<file path="src/rtl/ca_feature_loader.sv">
// ca_feature_loader: packs a serial stream of features into the classifier input bus, waits a settle window, then captures the result.
// Optional start-of-frame resync is enabled by defining CA_SOF_EN.
module ca_feature_loader #(
    parameter int WIDTH_A  = 4,
    parameter int NUM_A    = 21,
    parameter int OUTWIDTH = 22,
    parameter int SETTLE   = 4
) (
    input  logic                        clk,
    input  logic                        rst,
`ifdef CA_SOF_EN
    input  logic                        in_sof,
    output logic                        sof_err,
`endif
    input  logic                        in_valid,
    output logic                        in_ready,
    input  logic [WIDTH_A-1:0]          in_data,
    output logic [NUM_A*WIDTH_A-1:0]    inp,
    input  logic [OUTWIDTH-1:0]         out,
    output logic                        res_valid,
    input  logic                        res_ready,
    output logic [OUTWIDTH-1:0]         res_data,
    output logic                        busy
);
    localparam int IW = $clog2(NUM_A);
    localparam int CW = $clog2(SETTLE) + 1;
    localparam logic [IW-1:0] IDX_LAST = IW'(NUM_A - 1);
    localparam logic [CW-1:0] CNT_LAST = CW'(SETTLE - 1);

    typedef enum logic [1:0] {LOAD, SETL, HOLD} state_t;

    state_t                     state_q, state_d;
    logic [IW-1:0]              idx_q, idx_d;
    logic [CW-1:0]              cnt_q, cnt_d;
    logic [NUM_A*WIDTH_A-1:0]   inp_q, inp_d;
    logic [OUTWIDTH-1:0]        res_data_q, res_data_d;
    logic                       res_valid_q, res_valid_d;
    logic                       sof_err_q, sof_err_d;

    always_comb begin
        state_d     = state_q;
        idx_d       = idx_q;
        cnt_d       = cnt_q;
        inp_d       = inp_q;
        res_data_d  = res_data_q;
        res_valid_d = res_valid_q;
        sof_err_d   = sof_err_q;
        case (state_q)
            LOAD: if (in_valid) begin
`ifdef CA_SOF_EN
                // A start-of-frame beat resynchronises the frame without completing it.
                if (in_sof) begin
                    inp_d[WIDTH_A-1:0] = in_data;
                    idx_d              = IW'(1);
                    sof_err_d          = sof_err_q | (idx_q != '0);
                end else
`endif
                begin
                    inp_d[int'(idx_q)*WIDTH_A +: WIDTH_A] = in_data;
                    idx_d   = (idx_q == IDX_LAST) ? '0 : idx_q + IW'(1);
                    cnt_d   = '0;
                    state_d = (idx_q == IDX_LAST) ? SETL : LOAD;
                end
            end
            SETL: begin
                cnt_d = cnt_q + CW'(1);
                if (cnt_q == CNT_LAST) begin
                    res_data_d  = out;
                    res_valid_d = 1'b1;
                    state_d     = HOLD;
                end
            end
            HOLD: if (res_ready) begin
                res_valid_d = 1'b0;
                state_d     = LOAD;
            end
            default: state_d = LOAD;
        endcase
    end

    always_ff @(posedge clk or posedge rst) begin
        if (rst) begin
            state_q     <= LOAD;
            idx_q       <= '0;
            cnt_q       <= '0;
            inp_q       <= '0;
            res_data_q  <= '0;
            res_valid_q <= 1'b0;
            sof_err_q   <= 1'b0;
        end else begin
            state_q     <= state_d;
            idx_q       <= idx_d;
            cnt_q       <= cnt_d;
            inp_q       <= inp_d;
            res_data_q  <= res_data_d;
            res_valid_q <= res_valid_d;
            sof_err_q   <= sof_err_d;
        end
    end

    assign in_ready  = state_q == LOAD;
    assign busy      = (state_q != LOAD) || (idx_q != '0);
    assign inp       = inp_q;
    assign res_data  = res_data_q;
    assign res_valid = res_valid_q;
`ifdef CA_SOF_EN
    assign sof_err   = sof_err_q;
`endif
endmodule

</file>
<file path="config.mk">
export PLATFORM = ihp-sg13g2
export DESIGN_NAME = ca_feature_loader
export DESIGN_NICKNAME = d
export VERILOG_FILES = /design/src/rtl/ca_feature_loader.sv
export SDC_FILE = /design/constraint.sdc
export NUM_CORES = 1
export LEC_CHECK = 0
export BUFFER_PORTS_ARGS = -buffer_cell sg13g2_buf_2
export CAP_MARGIN = 20
export CORE_ASPECT_RATIO = 2
export CORE_MARGIN = 18
export CORE_UTILIZATION = 25
export CTS_BUF_LIST = sg13g2_buf_8 sg13g2_buf_16
export DETAILED_ROUTE_END_ITERATION = 16
export GPL_ROUTABILITY_DRIVEN = 0
export PLACE_DENSITY = 0.52
export SETUP_SLACK_MARGIN = 0.15
export SYNTH_ARGS = -nofsm -noshare
export SYNTH_HDL_FRONTEND = slang
export SYNTH_SLANG_ARGS = --single-unit
</file>
<file path="constraint.sdc">
create_clock -name clk -period 2.9 [get_ports clk]
set_input_delay 0.58 -clock clk [delete_from_list [all_inputs] [get_ports clk]]
set_output_delay 0.58 -clock clk [all_outputs]
set_load 0.02 [all_outputs]
</file>
# Word-level counts from Yosys, hierarchy flattened
# Index checks and enable logic that the tools add are counted.
# op_classes
n_eq_ne	7
n_addsub	3
reduce_logical	11
shift	2
mux	12
# op_table
cell	n
bitwise mux 84 bit	1
variable shift 4 x 33 -> 84 bit, first input constant	1
variable part select 4 x 33 -> 84 bit	1
negation 7 -> 33 bit	1
two-way mux 2 bit	3
inequality test 2 bit, second input constant	3
case mux 2 bit (3 select lines)	1
case mux 3 bit (2 select lines)	1
AND reduction 2 bit	3
AND reduction 3 bit	2
nonzero test 2 bit	3
adder 5 x 1 -> 5 bit, second input constant	1
== test 5 bit, second input constant	1
two-way mux 5 bit	1
nonzero test 5 bit	1
adder 3 x 1 -> 3 bit, second input constant	1
== test 3 x 2 -> 1 bit, second input constant	1
two-way mux 1 bit	3
two-way mux 3 bit	1
== test 2 x 1 -> 1 bit, second input constant	1
== test 2 bit, second input constant	1
logical NOT 2 bit	1
case mux 1 bit (2 select lines)	1
logical OR 1 bit	1
# totals
output_inout_bits	109
regBits	117
word_cells	41

# Logic depth before layout (Yosys ltp)
# Gate-level depths: netlist of run 1.
# logic_depth
word_depth	4
mapped_depth	6
mapped_depth_nobuf	5

# Worst setup path before layout of run 1
# No wires, ideal clock.
# synth_path
kind	input -> register
from	input in_valid
to	register inp_q[36] (netlist: inp[36])
required_time_ps	2777
slack_ps	1455
n_path_buf	1
arrival_time_ps	1322
cell_stages	4
setup_time_ps	123
path_cell_list	buf_8 -> nand3_1 -> nor4_2 -> mux2_2
# synth_between
elab_chain_len	1
# synth_rtl
item	line_no	text
start, declared	15	input logic in_valid,
AND reduction 2 bit (no line)	n/a	
end signal, assigned	94	inp_q <= inp_d;
end, declared	35	logic [NUM_A*WIDTH_A-1:0] inp_q, inp_d;
# Every way passes these cells.
# A chain may end at the register's enable or synchronous reset.

# Final worst setup path of run 1
# layout_path
from	register idx_q[3]
to	output busy
# layout_between
elab_chain_len	2
# layout_rtl
item	line_no	text
start, declared	33	logic [IW-1:0] idx_q, idx_d;
start signal, assigned	92	idx_q <= idx_d;
nonzero test 5 bit	102	assign busy = (state_q != LOAD) || (idx_q != '0);
logical OR 1 bit	102	
end, declared	23	output logic busy
# Every way passes these cells.

==> summary.md, run 1 <==
| Metric | Value |
|---|---|
| Clock buffer depth | `3` |
| Worst VDD drop | `0.00573 V` |
| Most common cell in the synthesized netlist | `dfrbpq_1` |
| Final net count | `582` |
| P per Cell Area | `540 nW/µm²` |
| Main flop type after synthesis | `dfrbpq_1` |
| Gr usage total | `0.0554` |
| GR Overflow Total | `0` |
| Worst min-delay path class | `reg -> reg` |
| Filler Cell Count | `2237` |
| Synth Register Bits | `117` |
| Wire length on Metal2 | `11900 µm` |
| Startpoint types | `flip-flop` |
| Commonest cells post-synth | `dfrbpq_1 (117), mux2_1 (99), nand2_1 (18)` |
| Vias in the first global route | `3721` |
| Synth area leader | `dfrbpq_1` |
| CTS Hold Bufs | `0` |
| Routed Metal4 length | `223 µm` |
| Row Count | `70` |
| Inserted Diodes | `0` |
| Resize count post-CTS | `0` |
| Cells after synthesis | `343` |
| Fin crit share | `0.672` |
| RSZ-0062 raised after global routing | `no` |
| Static Leakage | `1540 nW` |
| Worst Setup End Kind | `output port` |
| Warnings, synthesis | `1` |
| DRT Wirelength | `20700 µm` |
| Post-synthesis instance area | `8830 µm²` |
| Setup TNS | `0 ns` |
| Layout overhead on the synthesized area | `33.1%` |
| DR WL/cell | `36.9 µm` |
| Top cell type's share of synthesized area | `0.649` |
| Design Area, Final | `11800 µm²` |
| Dpl ws | `0.835 ns` |
| Clock Tree Root | `buf_8` |
| Crit path DAT | `1.37 ns` |
| Die width | `169 µm` |
| Final setup viols | `0` |
| Vias | `3337` |
| Synth area leaders | `dfrbpq_1 (65%), mux2_1 (20%), mux2_2 (1.8%)` |
| Final hold violations | `0` |
| N_taps | `0` |
| Via density | `5.95` |
| PnR worst setup slack | `0.951 ns` |
| Max-cap violations | `0` |
| Total Power | `6.34 mW` |
| Core area | `35100 µm²` |
| Largest net degree at the start of global routing | `17` |
| Die ar. | `51000 µm²` |
| R2r setup slk | `1.15 ns` |
| Req. time, crit path | `2.32 ns` |
| Antenna-violating nets left | `0` |
| CTS Sinks | `117` |
| Clock latency on the worst-skew pair | `0.37 ns` |
| Worst slew margin | `0.703` |
| Final hold slack | `0.312 ns` |
| WL Metal3 | `8530 µm` |
| Max Used Layer | `Metal4` |
| Critical path type | `reg -> out` |
| Hpwl dp | `15800 µm` |
| CP max FO | `7` |
| Distinct cells, synth | `32` |
| Status | `finished, violations left` |
| Final Slew Violations | `0` |
| Placement Cell Area | `10200 µm²` |
| I/O pin count | `139` |
| FMAX | `513 MHz` |
| DRT iter0 DRCs | `120` |
| Initial core utilization | `0.252` |
| Setup Skew | `0.00597 ns` |
| Mean Syn Cell Area | `25.7 µm²` |
| DR pass1 iterations | `4` |
| Post-CTS Setup Bufs | `0` |
| Failing checks | `max-fanout violations` |
| Post-route DRC | `0` |
| Max-fanout violation count | `1` |
| Fin crit period | `1.95 ns` |
| Worst-path clk slew | `0.03 ns` |
| Cts bufs inserted | `49` |
| Initial antenna violation count | `0` |
| Number of port buffers | `138` |
| Sequential area share after synthesis | `0.649` |
| Syn Nets | `373` |
| Ratio of cells with drive above 1 in the final layout | `0.367` |
| Chip height | `302 µm` |
| First-pass GRT wire length | `29900 µm` |
| Slew of the pin with the lowest slew margin | `0.745 ns` |
| CTS tree | `done` |
| H-Tree Depth | `5` |
worst paths after layout:
kind                            start      endpoint  cells after the start
setup / recovery             idx_q[3]          busy                      4
setup reg to reg           state_q[1]       inp[17]                      4
hold reg to reg               inp[63]       inp[63]                      1
min in group asynchronous         rst  res_data[19]                      2
max in group asynchronous         rst       inp[46]                      5
hold / removal                inp[63]       inp[63]                      1
cell type report:
| class | count | area, µm² | share of cell area |
|---|---|---|---|
| Clock inverter | 11 | 59.9 | 0.00510 |
| Sequential cell | 117 | 5730 | 0.488 |
| Multi-Input combinational cell | 201 | 2880 | 0.245 |
| Inverter | 12 | 79.8 | 0.00679 |
| Timing Repair Buffer | 171 | 1490 | 0.127 |
| Clock buffer | 49 | 1500 | 0.128 |
report_power, final:
| part | internal (mW) | switching (mW) |
|---|---|---|
| sequential | 2.76 | 0.159 |
| combinational | 0.497 | 0.634 |
| clock | 1.64 | 0.647 |
sequential cells by signal (all words and copies together) (netlist names):
register	count
res_data	22
idx_q	5
res_valid	1
state_q	2
cnt_q	3
inp	84
per-layer routing:
layer   vias to the layer above  global-route usage
Metal1                     1737                   -
Metal2                     1559               0.150
Metal3                       41              0.0801
Metal4                        0                   0
Metal5                        -                   0
critical path, cell delays in order (launching register included):
cell and delay [ns]:
dfrbpq_1 0.22, nor2_1 0.33, and2_1 0.25, nand2_1 0.09
buf_2 0.11
logic make-up (layout without fill, tap and decap cells):
logic type                Yosys count  after routing  share of synthesized area
and+or+nand+nor                    76             76                     0.0832
xor gates and xnor gates            3              3                    0.00493
muxes                             107            107                      0.222
AOI/OAI and AO/OA                  15             15                     0.0166
buffers and inverters              25            243                     0.0243
DFF                               117            117                      0.649
cells in the final DEF, fill, tap and decap left out, types with 2 or more instances in the layout:
master	netlist	routed
o21ai_1	7	7
nor3_2	3	3
buf_16	0	16
and4_1	2	2
nor3_1	8	8
nand3_1	6	6
a21oi_1	5	5
and2_1	7	7
nor2_1	12	12
mux2_2	8	8
nor4_2	4	4
nor2b_1	3	3
inv_1	11	21
dfrbpq_1	117	117
xnor2_1	2	2
nand2b_1	4	4
nand2_1	18	18
buf_8	2	33
nand4_1	3	3
buf_2	1	139
mux2_1	99	99
or2_1	2	2
buf_1	9	32
per-stage QoR:
step	std cells	util
floorplan	343	-
global placement	501	0.291
detailed placement	501	0.291
CTS	561	0.335
global route	561	0.335
finish	561	0.335
(Power assumes the default switching activity.)
==> run 2, diff against run 1 <==
--- a/config.mk
+++ b/config.mk
@@ -13,7 +13,7 @@
 export CTS_BUF_LIST = sg13g2_buf_8 sg13g2_buf_16
 export DETAILED_ROUTE_END_ITERATION = 16
 export GPL_ROUTABILITY_DRIVEN = 0
-export PLACE_DENSITY = 0.52
+export PLACE_DENSITY = 0.5
 export SETUP_SLACK_MARGIN = 0.15
 export SYNTH_ARGS = -nofsm -noshare
 export SYNTH_HDL_FRONTEND = slang
==> constraint.sdc (replaced) <==
create_clock -name clk -period 1.8 [get_ports clk]
set_input_delay 0.36 -clock clk [delete_from_list [all_inputs] [get_ports clk]]
set_output_delay 0.36 -clock clk [all_outputs]
set_load 0.02 [all_outputs]
==> run 2 against run 1 <==
The run still ends with max-fanout violations unresolved. Routed wire length shrank 0.50%. Die area is the same. Largest power group unchanged. Flip-flop and latch count unchanged. Critical endpoint unchanged. Power increased by 61%. Utilization is 0.27 points higher. Clock power up 61%. First-iteration DRC count down 17%. Cell area rose by 0.82%. Count of clock-buffer cells in the layout is the same. Via count down 2.6%. Non-clock buffer count is 8 higher.
==> summary.md, run 2 (same netlist as run 1, synthesis figures left out) <==
| Metric | Value |
|---|---|
| Final hold violations | `0 (unchanged)` |
| Hpwl dp | `15600 µm (-1.5%)` |
| Final core utilization | `0.338 (+0.00274)` |
| DR pass1 iterations | `4 (unchanged)` |
| Vias in the first global route | `3755 (+0.91%)` |
| Die ar. | `51000 µm² (unchanged)` |
| Reg-to-reg startpoint | `state_q[1]` |
| RSZ-0062 raised after global routing | `no` |
| Row Count | `70 (unchanged)` |
| Chip height | `302 µm (unchanged)` |
| Setup TNS | `0 ns (unchanged)` |
| H-Tree Depth | `5 (unchanged)` |
| FMAX | `649 MHz` |
| DRT Wirelength | `20600 µm (-0.50%)` |
| Largest net degree at the start of global routing | `17 (unchanged)` |
| Wire length on Metal2 | `11700 µm (-1.7%)` |
| Initial antenna violation count | `0 (unchanged)` |
| Worst Setup End Kind | `output port` |
| WL Metal3 | `8680 µm (+1.7%)` |
| Inserted Diodes | `0 (unchanged)` |
| I/O pin count | `139 (unchanged)` |
| Setup Skew | `0.00958 ns (+0.00361 ns)` |
| Status | `finished, violations left` |
| Clock latency on the worst-skew pair | `0.37 ns (about the same)` |
| Max-fanout violation count | `1 (unchanged)` |
| DRT iter0 DRCs | `100 (-17%)` |
| N_taps | `0 (unchanged)` |
| Initial core utilization | `0.252 (unchanged)` |
| Sequential share of power | `0.461 (about the same)` |
| Worst slew margin | `0.822 (+0.119)` |
| Fin crit period | `1.54 ns` |
| Vias | `3251 (-2.6%)` |
| Die width | `169 µm (unchanged)` |
| Core area | `35100 µm² (unchanged)` |
| Failing checks | `max-fanout violations` |
| End of the worst register-to-register path | `inp[46]` |
| Req. time, crit path | `1.44 ns (-0.88 ns)` |
| Slew of the pin with the lowest slew margin | `0.447 ns (-0.299 ns)` |
| Hold Path Stages | `2 (+1)` |
| Clock power frac | `0.361 (about the same)` |
| Worst VDD drop | `0.0109 V (+91%)` |
| R2R depth | `5 (+1)` |
| Final Slew Violations | `0 (unchanged)` |
| Worst-path clk slew | `0.02 ns (about the same)` |
| Final setup viols | `0 (unchanged)` |
| Highest-count cells in the layout ignoring fill and taps | `buf_2 (141), dfrbpq_1 (117), mux2_1 (99)` |
| Antenna-violating nets left | `0 (unchanged)` |
| Ratio of cells with drive above 1 in the final layout | `0.371 (+0.00362)` |
| Switching Fraction | `0.227 (-0.000455)` |
| First-pass GRT wire length | `30300 µm (+1.4%)` |
| Layout overhead on the synthesized area | `34.2%` |
| Max-cap violations | `0 (unchanged)` |
| Final net count | `590 (+1.4%)` |
| CTS tree | `done` |
| Commonest non-fill, non-tap cell in the layout | `buf_2` |
| R2r setup slk | `0.36 ns (-0.79 ns)` |
| P per Cell Area | `864 nW/µm² (+60%)` |
| Clock buffer depth | `3 (unchanged)` |
| CP max FO | `8 (+1)` |
| Post-route DRC | `0 (unchanged)` |
| Psw | `2.32 mW (+61%)` |
| Crit path DAT | `1.18 ns (-0.19 ns)` |
| Crit path from | `idx_q[0]` |
| Worst min-delay path class | `in -> reg` |
| Via density | `5.71 (-3.9%)` |
| Fin crit share | `0.856` |
| Comb pwr share | `0.179 (about the same)` |
| GR Overflow Total | `0 (unchanged)` |
| Number of port buffers | `138 (unchanged)` |
| Clock Tree Root | `buf_8` |
| CTS Hold Bufs | `0 (unchanged)` |
| Static Leakage | `1540 nW (-0.37%)` |
| DR WL/cell | `36.2 µm (-1.9%)` |
| Worst hold start | `out[14]` |
| CTS Sinks | `117 (unchanged)` |
| Startpoint types | `flip-flop` |
| Internal power | `7.91 mW (+62%)` |
| Max reg flops | `84 (unchanged)` |
| Cts bufs inserted | `49 (unchanged)` |
| Gr usage total | `0.0560 (+0.000643)` |
| Routed Metal4 length | `170 µm (-24%)` |
| Hold Path Sink | `res_data[14]` |
| Critical path type | `reg -> out` |
-- run 2: repair_timing --
action,CTS,global route
gates resized for setup,0,2
setup endpoints to repair,0,1
setup buffers,0,0
hold endpoints to repair,0,0
-- run 2: per-stage QoR --
stage	setup WS, ns	power [mW]	area (µm²)	instances	hold WS, ns
2_1_floorplan	0.206	5.75	8830	343	0.292
3_3_place_gp	0.357	6.61	10300	509	0.303
3_5_place_dp	0.314	6.63	10300	509	0.309
4_1_cts	0.204	10.4	11800	569	0.156
5_1_grt	0.160	10.7	11800	569	0.140
6_report	0.259	10.2	11800	569	0.182
-- run 2: final cells by class --
| class | count | area (µm²) |
|---|---|---|
| Fill cell | 2232 | 23200 |
| Sequential cell | 117 | 5730 |
| Multi-Input combinational cell | 201 | 2880 |
| Timing Repair Buffer | 179 | 1590 |
| Clock buffer | 49 | 1500 |
| Inverter | 12 | 79.8 |
| Clock inverter | 11 | 59.9 |
-- run 2: worst max-delay path by stage --
| stage | to | depth (start not counted) |
|---|---|---|
| floorplan | cnt_q[0] | 1 |
| global placement | inp[42] | 6 |
| detailed placement | inp[42] | 6 |
| CTS | busy | 5 |
| global route | busy | 5 |
| finish | busy | 5 |
-- run 2: critical path, cell delays in order, from the launching register on --
cell and delay [ns]:
dfrbpq_1 0.18, buf_1 0.14, nor3_1 0.13, and2_2 0.18, nand2_1 0.08, buf_2 0.11
-- run 2: power by group through the flow --
stage | registers (mW) | clock network, mW | logic (mW)
finish | 4.71 | 3.69 | 1.83
global route | 4.79 | 3.91 | 1.99
CTS | 4.73 | 3.76 | 1.88
detailed placement | 4.75 | 0 | 1.88
global placement | 4.75 | 0 | 1.85
floorplan | 5.01 | 0 | 0.736
-- run 2: metal layers --
layer   track usage  vias to the layer above  share of wire
Metal4     0.000806                        0         0.0083
Metal5            0                        -              0
Metal2        0.146                     1470           0.57
Metal1            -                     1747              -
Metal3       0.0845                       34           0.42
==> run 3, diff against run 2 <==
--- a/config.mk
+++ b/config.mk
@@ -9,11 +9,11 @@
 export CAP_MARGIN = 20
 export CORE_ASPECT_RATIO = 2
 export CORE_MARGIN = 18
-export CORE_UTILIZATION = 25
+export CORE_UTILIZATION = 35
 export CTS_BUF_LIST = sg13g2_buf_8 sg13g2_buf_16
 export DETAILED_ROUTE_END_ITERATION = 16
 export GPL_ROUTABILITY_DRIVEN = 0
-export PLACE_DENSITY = 0.5
+export PLACE_DENSITY = 0.64
 export SETUP_SLACK_MARGIN = 0.15
 export SYNTH_ARGS = -nofsm -noshare
 export SYNTH_HDL_FRONTEND = slang
==> run 3 against run 2 <==
The run still ends with max-fanout violations unresolved. Flip-flop and latch count stayed put. Power is 0.24% lower. Non-clock buffer count is 2 higher. Utilization is 14 points higher. Critical endpoint unchanged. Largest power group unchanged.
==> summary.md, run 3 (same netlist as run 1, synthesis figures left out) <==
| Metric | Value |
|---|---|
| Hold Path Stages | `2 (unchanged)` |
| Clock buffer depth | `3 (unchanged)` |
| Startpoint types | `flip-flop` |
| Failing checks | `max-fanout violations` |
| Req. time, crit path | `1.44 ns (about the same)` |
| DRT Wirelength | `19700 µm (-4.4%)` |
| Row Count | `59 (-16%)` |
| Initial core utilization | `0.354 (+0.102)` |
| Placed Cells | `511 (+0.39%)` |
| DRT iter0 DRCs | `124 (+24%)` |
| Die ar. | `38600 µm² (-24%)` |
| Status | `finished, violations left` |
| Clock Tree Root | `buf_8` |
| Count of non-filler cells in the finished layout | `571 (+0.35%)` |
| Setup Skew | `0.00447 ns (-0.00511 ns)` |
| Fin crit period | `1.55 ns (+0.00922 ns)` |
| Die width | `148 µm (-12%)` |
| Slew of the pin with the lowest slew margin | `0.386 ns (-0.0606 ns)` |
| Commonest non-fill, non-tap cell in the layout | `buf_2` |
| Critical path type | `reg -> out` |
| Design Area, Final | `11900 µm² (about the same)` |
| Number of port buffers | `138 (unchanged)` |
| Reg-to-reg startpoint | `state_q[0]` |
| Worst slew margin | `0.846 (+0.0242)` |
| Vias in the first global route | `3713 (-1.1%)` |
| Final hold slack | `0.189 ns (+0.00644 ns)` |
| DR pass1 iterations | `4 (unchanged)` |
| Worst VDD drop | `0.00884 V (-19%)` |
| N_taps | `0 (unchanged)` |
| Worst Setup End Kind | `output port` |
| CP max FO | `8 (unchanged)` |
| RSZ-0062 raised after global routing | `no` |
| Final net count | `592 (+0.34%)` |
| Worst hold start | `out[1]` |
| Final setup viols | `0 (unchanged)` |
| Max reg flops | `84 (unchanged)` |
| DR WL/cell | `34.5 µm (-4.8%)` |
| Hpwl dp | `15400 µm (-1.5%)` |
| Crit path DAT | `1.19 ns (about the same)` |
| FMAX | `645 MHz (-0.59%)` |
| Vias | `3405 (+4.7%)` |
| CTS tree | `done` |
| Setup TNS | `0 ns (unchanged)` |
| Post-route DRC | `0 (unchanged)` |
| Final Slew Violations | `0 (unchanged)` |
| Worst min-delay path class | `in -> reg` |
| Ratio of cells with drive above 1 in the final layout | `0.364 (-0.00655)` |
| P per Cell Area | `861 nW/µm² (-0.32%)` |
| Antenna-violating nets left | `0 (unchanged)` |
| End of the worst register-to-register path | `inp[46]` |
| Clock latency on the worst-skew pair | `0.36 ns (about the same)` |
| R2R depth | `5 (unchanged)` |
| Largest net degree at the start of global routing | `17 (unchanged)` |
| Final hold violations | `0 (unchanged)` |
| Placement Cell Area | `10300 µm² (+0.12%)` |
| Inserted Diodes | `0 (unchanged)` |
| Core area | `24900 µm² (-29%)` |
| Final core utilization | `0.475 (+0.137)` |
| Static Leakage | `909 nW (-41%)` |
| Chip height | `261 µm (-14%)` |
| PnR worst setup slack | `0.250 ns (-0.00922 ns)` |
| Dpl ws | `0.335 ns (+0.0210 ns)` |
| Fin crit share | `0.861 (+0.00512)` |
| Filler Cell Count | `1422 (-36%)` |
| Sequential Area | `5730 µm² (unchanged)` |
| Layout overhead on the synthesized area | `34.3% (about the same)` |
| Initial antenna violation count | `0 (unchanged)` |
| GR Overflow Total | `0 (unchanged)` |
| Cts bufs inserted | `49 (unchanged)` |
| Hold Path Sink | `res_data[1]` |
| First-pass GRT wire length | `29400 µm (-2.9%)` |
| H-Tree Depth | `5 (unchanged)` |
| Total Power | `10.2 mW (-0.24%)` |
| Post-CTS Setup Bufs | `0 (unchanged)` |
| CTS Sinks | `117 (unchanged)` |
| CTS Hold Bufs | `0 (unchanged)` |
| Area of the multi-input gates | `2880 µm² (about the same)` |
| Max-fanout violation count | `1 (unchanged)` |
| Highest-count cells in the layout ignoring fill and taps | `buf_2 (139), dfrbpq_1 (117), mux2_1 (99)` |
| Max-cap violations | `0 (unchanged)` |
| R2r setup slk | `0.35 ns (about the same)` |
| I/O pin count | `139 (unchanged)` |
| Gr usage total | `0.0709 (+0.0149)` |
| Worst-path clk slew | `0.02 ns (about the same)` |
| Via density | `5.96 (+4.4%)` |
| Resize count post-CTS | `0 (unchanged)` |
==> run 3: cell count changes in the layout (fill, tap and decap cells not counted), sizes merged <==
cell and delta:
buf +2
==> run 3: layout make-up <==
cell class	count	share of cell area
timing repair buffer	181	0.135
clock inverter	11	0.00505
inverter	12	0.00673
sequential	117	0.483
clock buffer	49	0.127
multi-input combinational	201	0.243
==> run 3: per-layer routing <==
metal	part of all wire	wire, µm	vias to the layer above	track usage
Metal2	0.57	11200	1571	0.190
Metal5	0	0	-	0
Metal1	-	-	1760	-
Metal3	0.40	7840	74	0.100
Metal4	0.031	618	0	0.00267
==> run 3: worst max-delay path by stage <==
stage	start	to	cells past startpoint
global route	state_q[1]	busy	5
floorplan	rst	cnt_q[0]	1
global placement	in_valid	inp[42]	4
CTS	state_q[1]	busy	5
detailed placement	state_q[0]	inp[46]	5
finish	state_q[0]	busy	5
==> run 3: power by group <==
group | internal [mW] | switching (mW)
Sequential | 4.45 | 0.254
Combinational | 0.822 | 1.03
Clock | 2.65 | 1.02
Total | 7.91 | 2.30
==> run 3: critical path, stage by stage (launching register included) <==
cell and delay [ns]:
dfrbpq_1 0.22, or2_2 0.21, inv_8 0.03, buf_1 0.15, nand2_1 0.10, buf_2 0.12
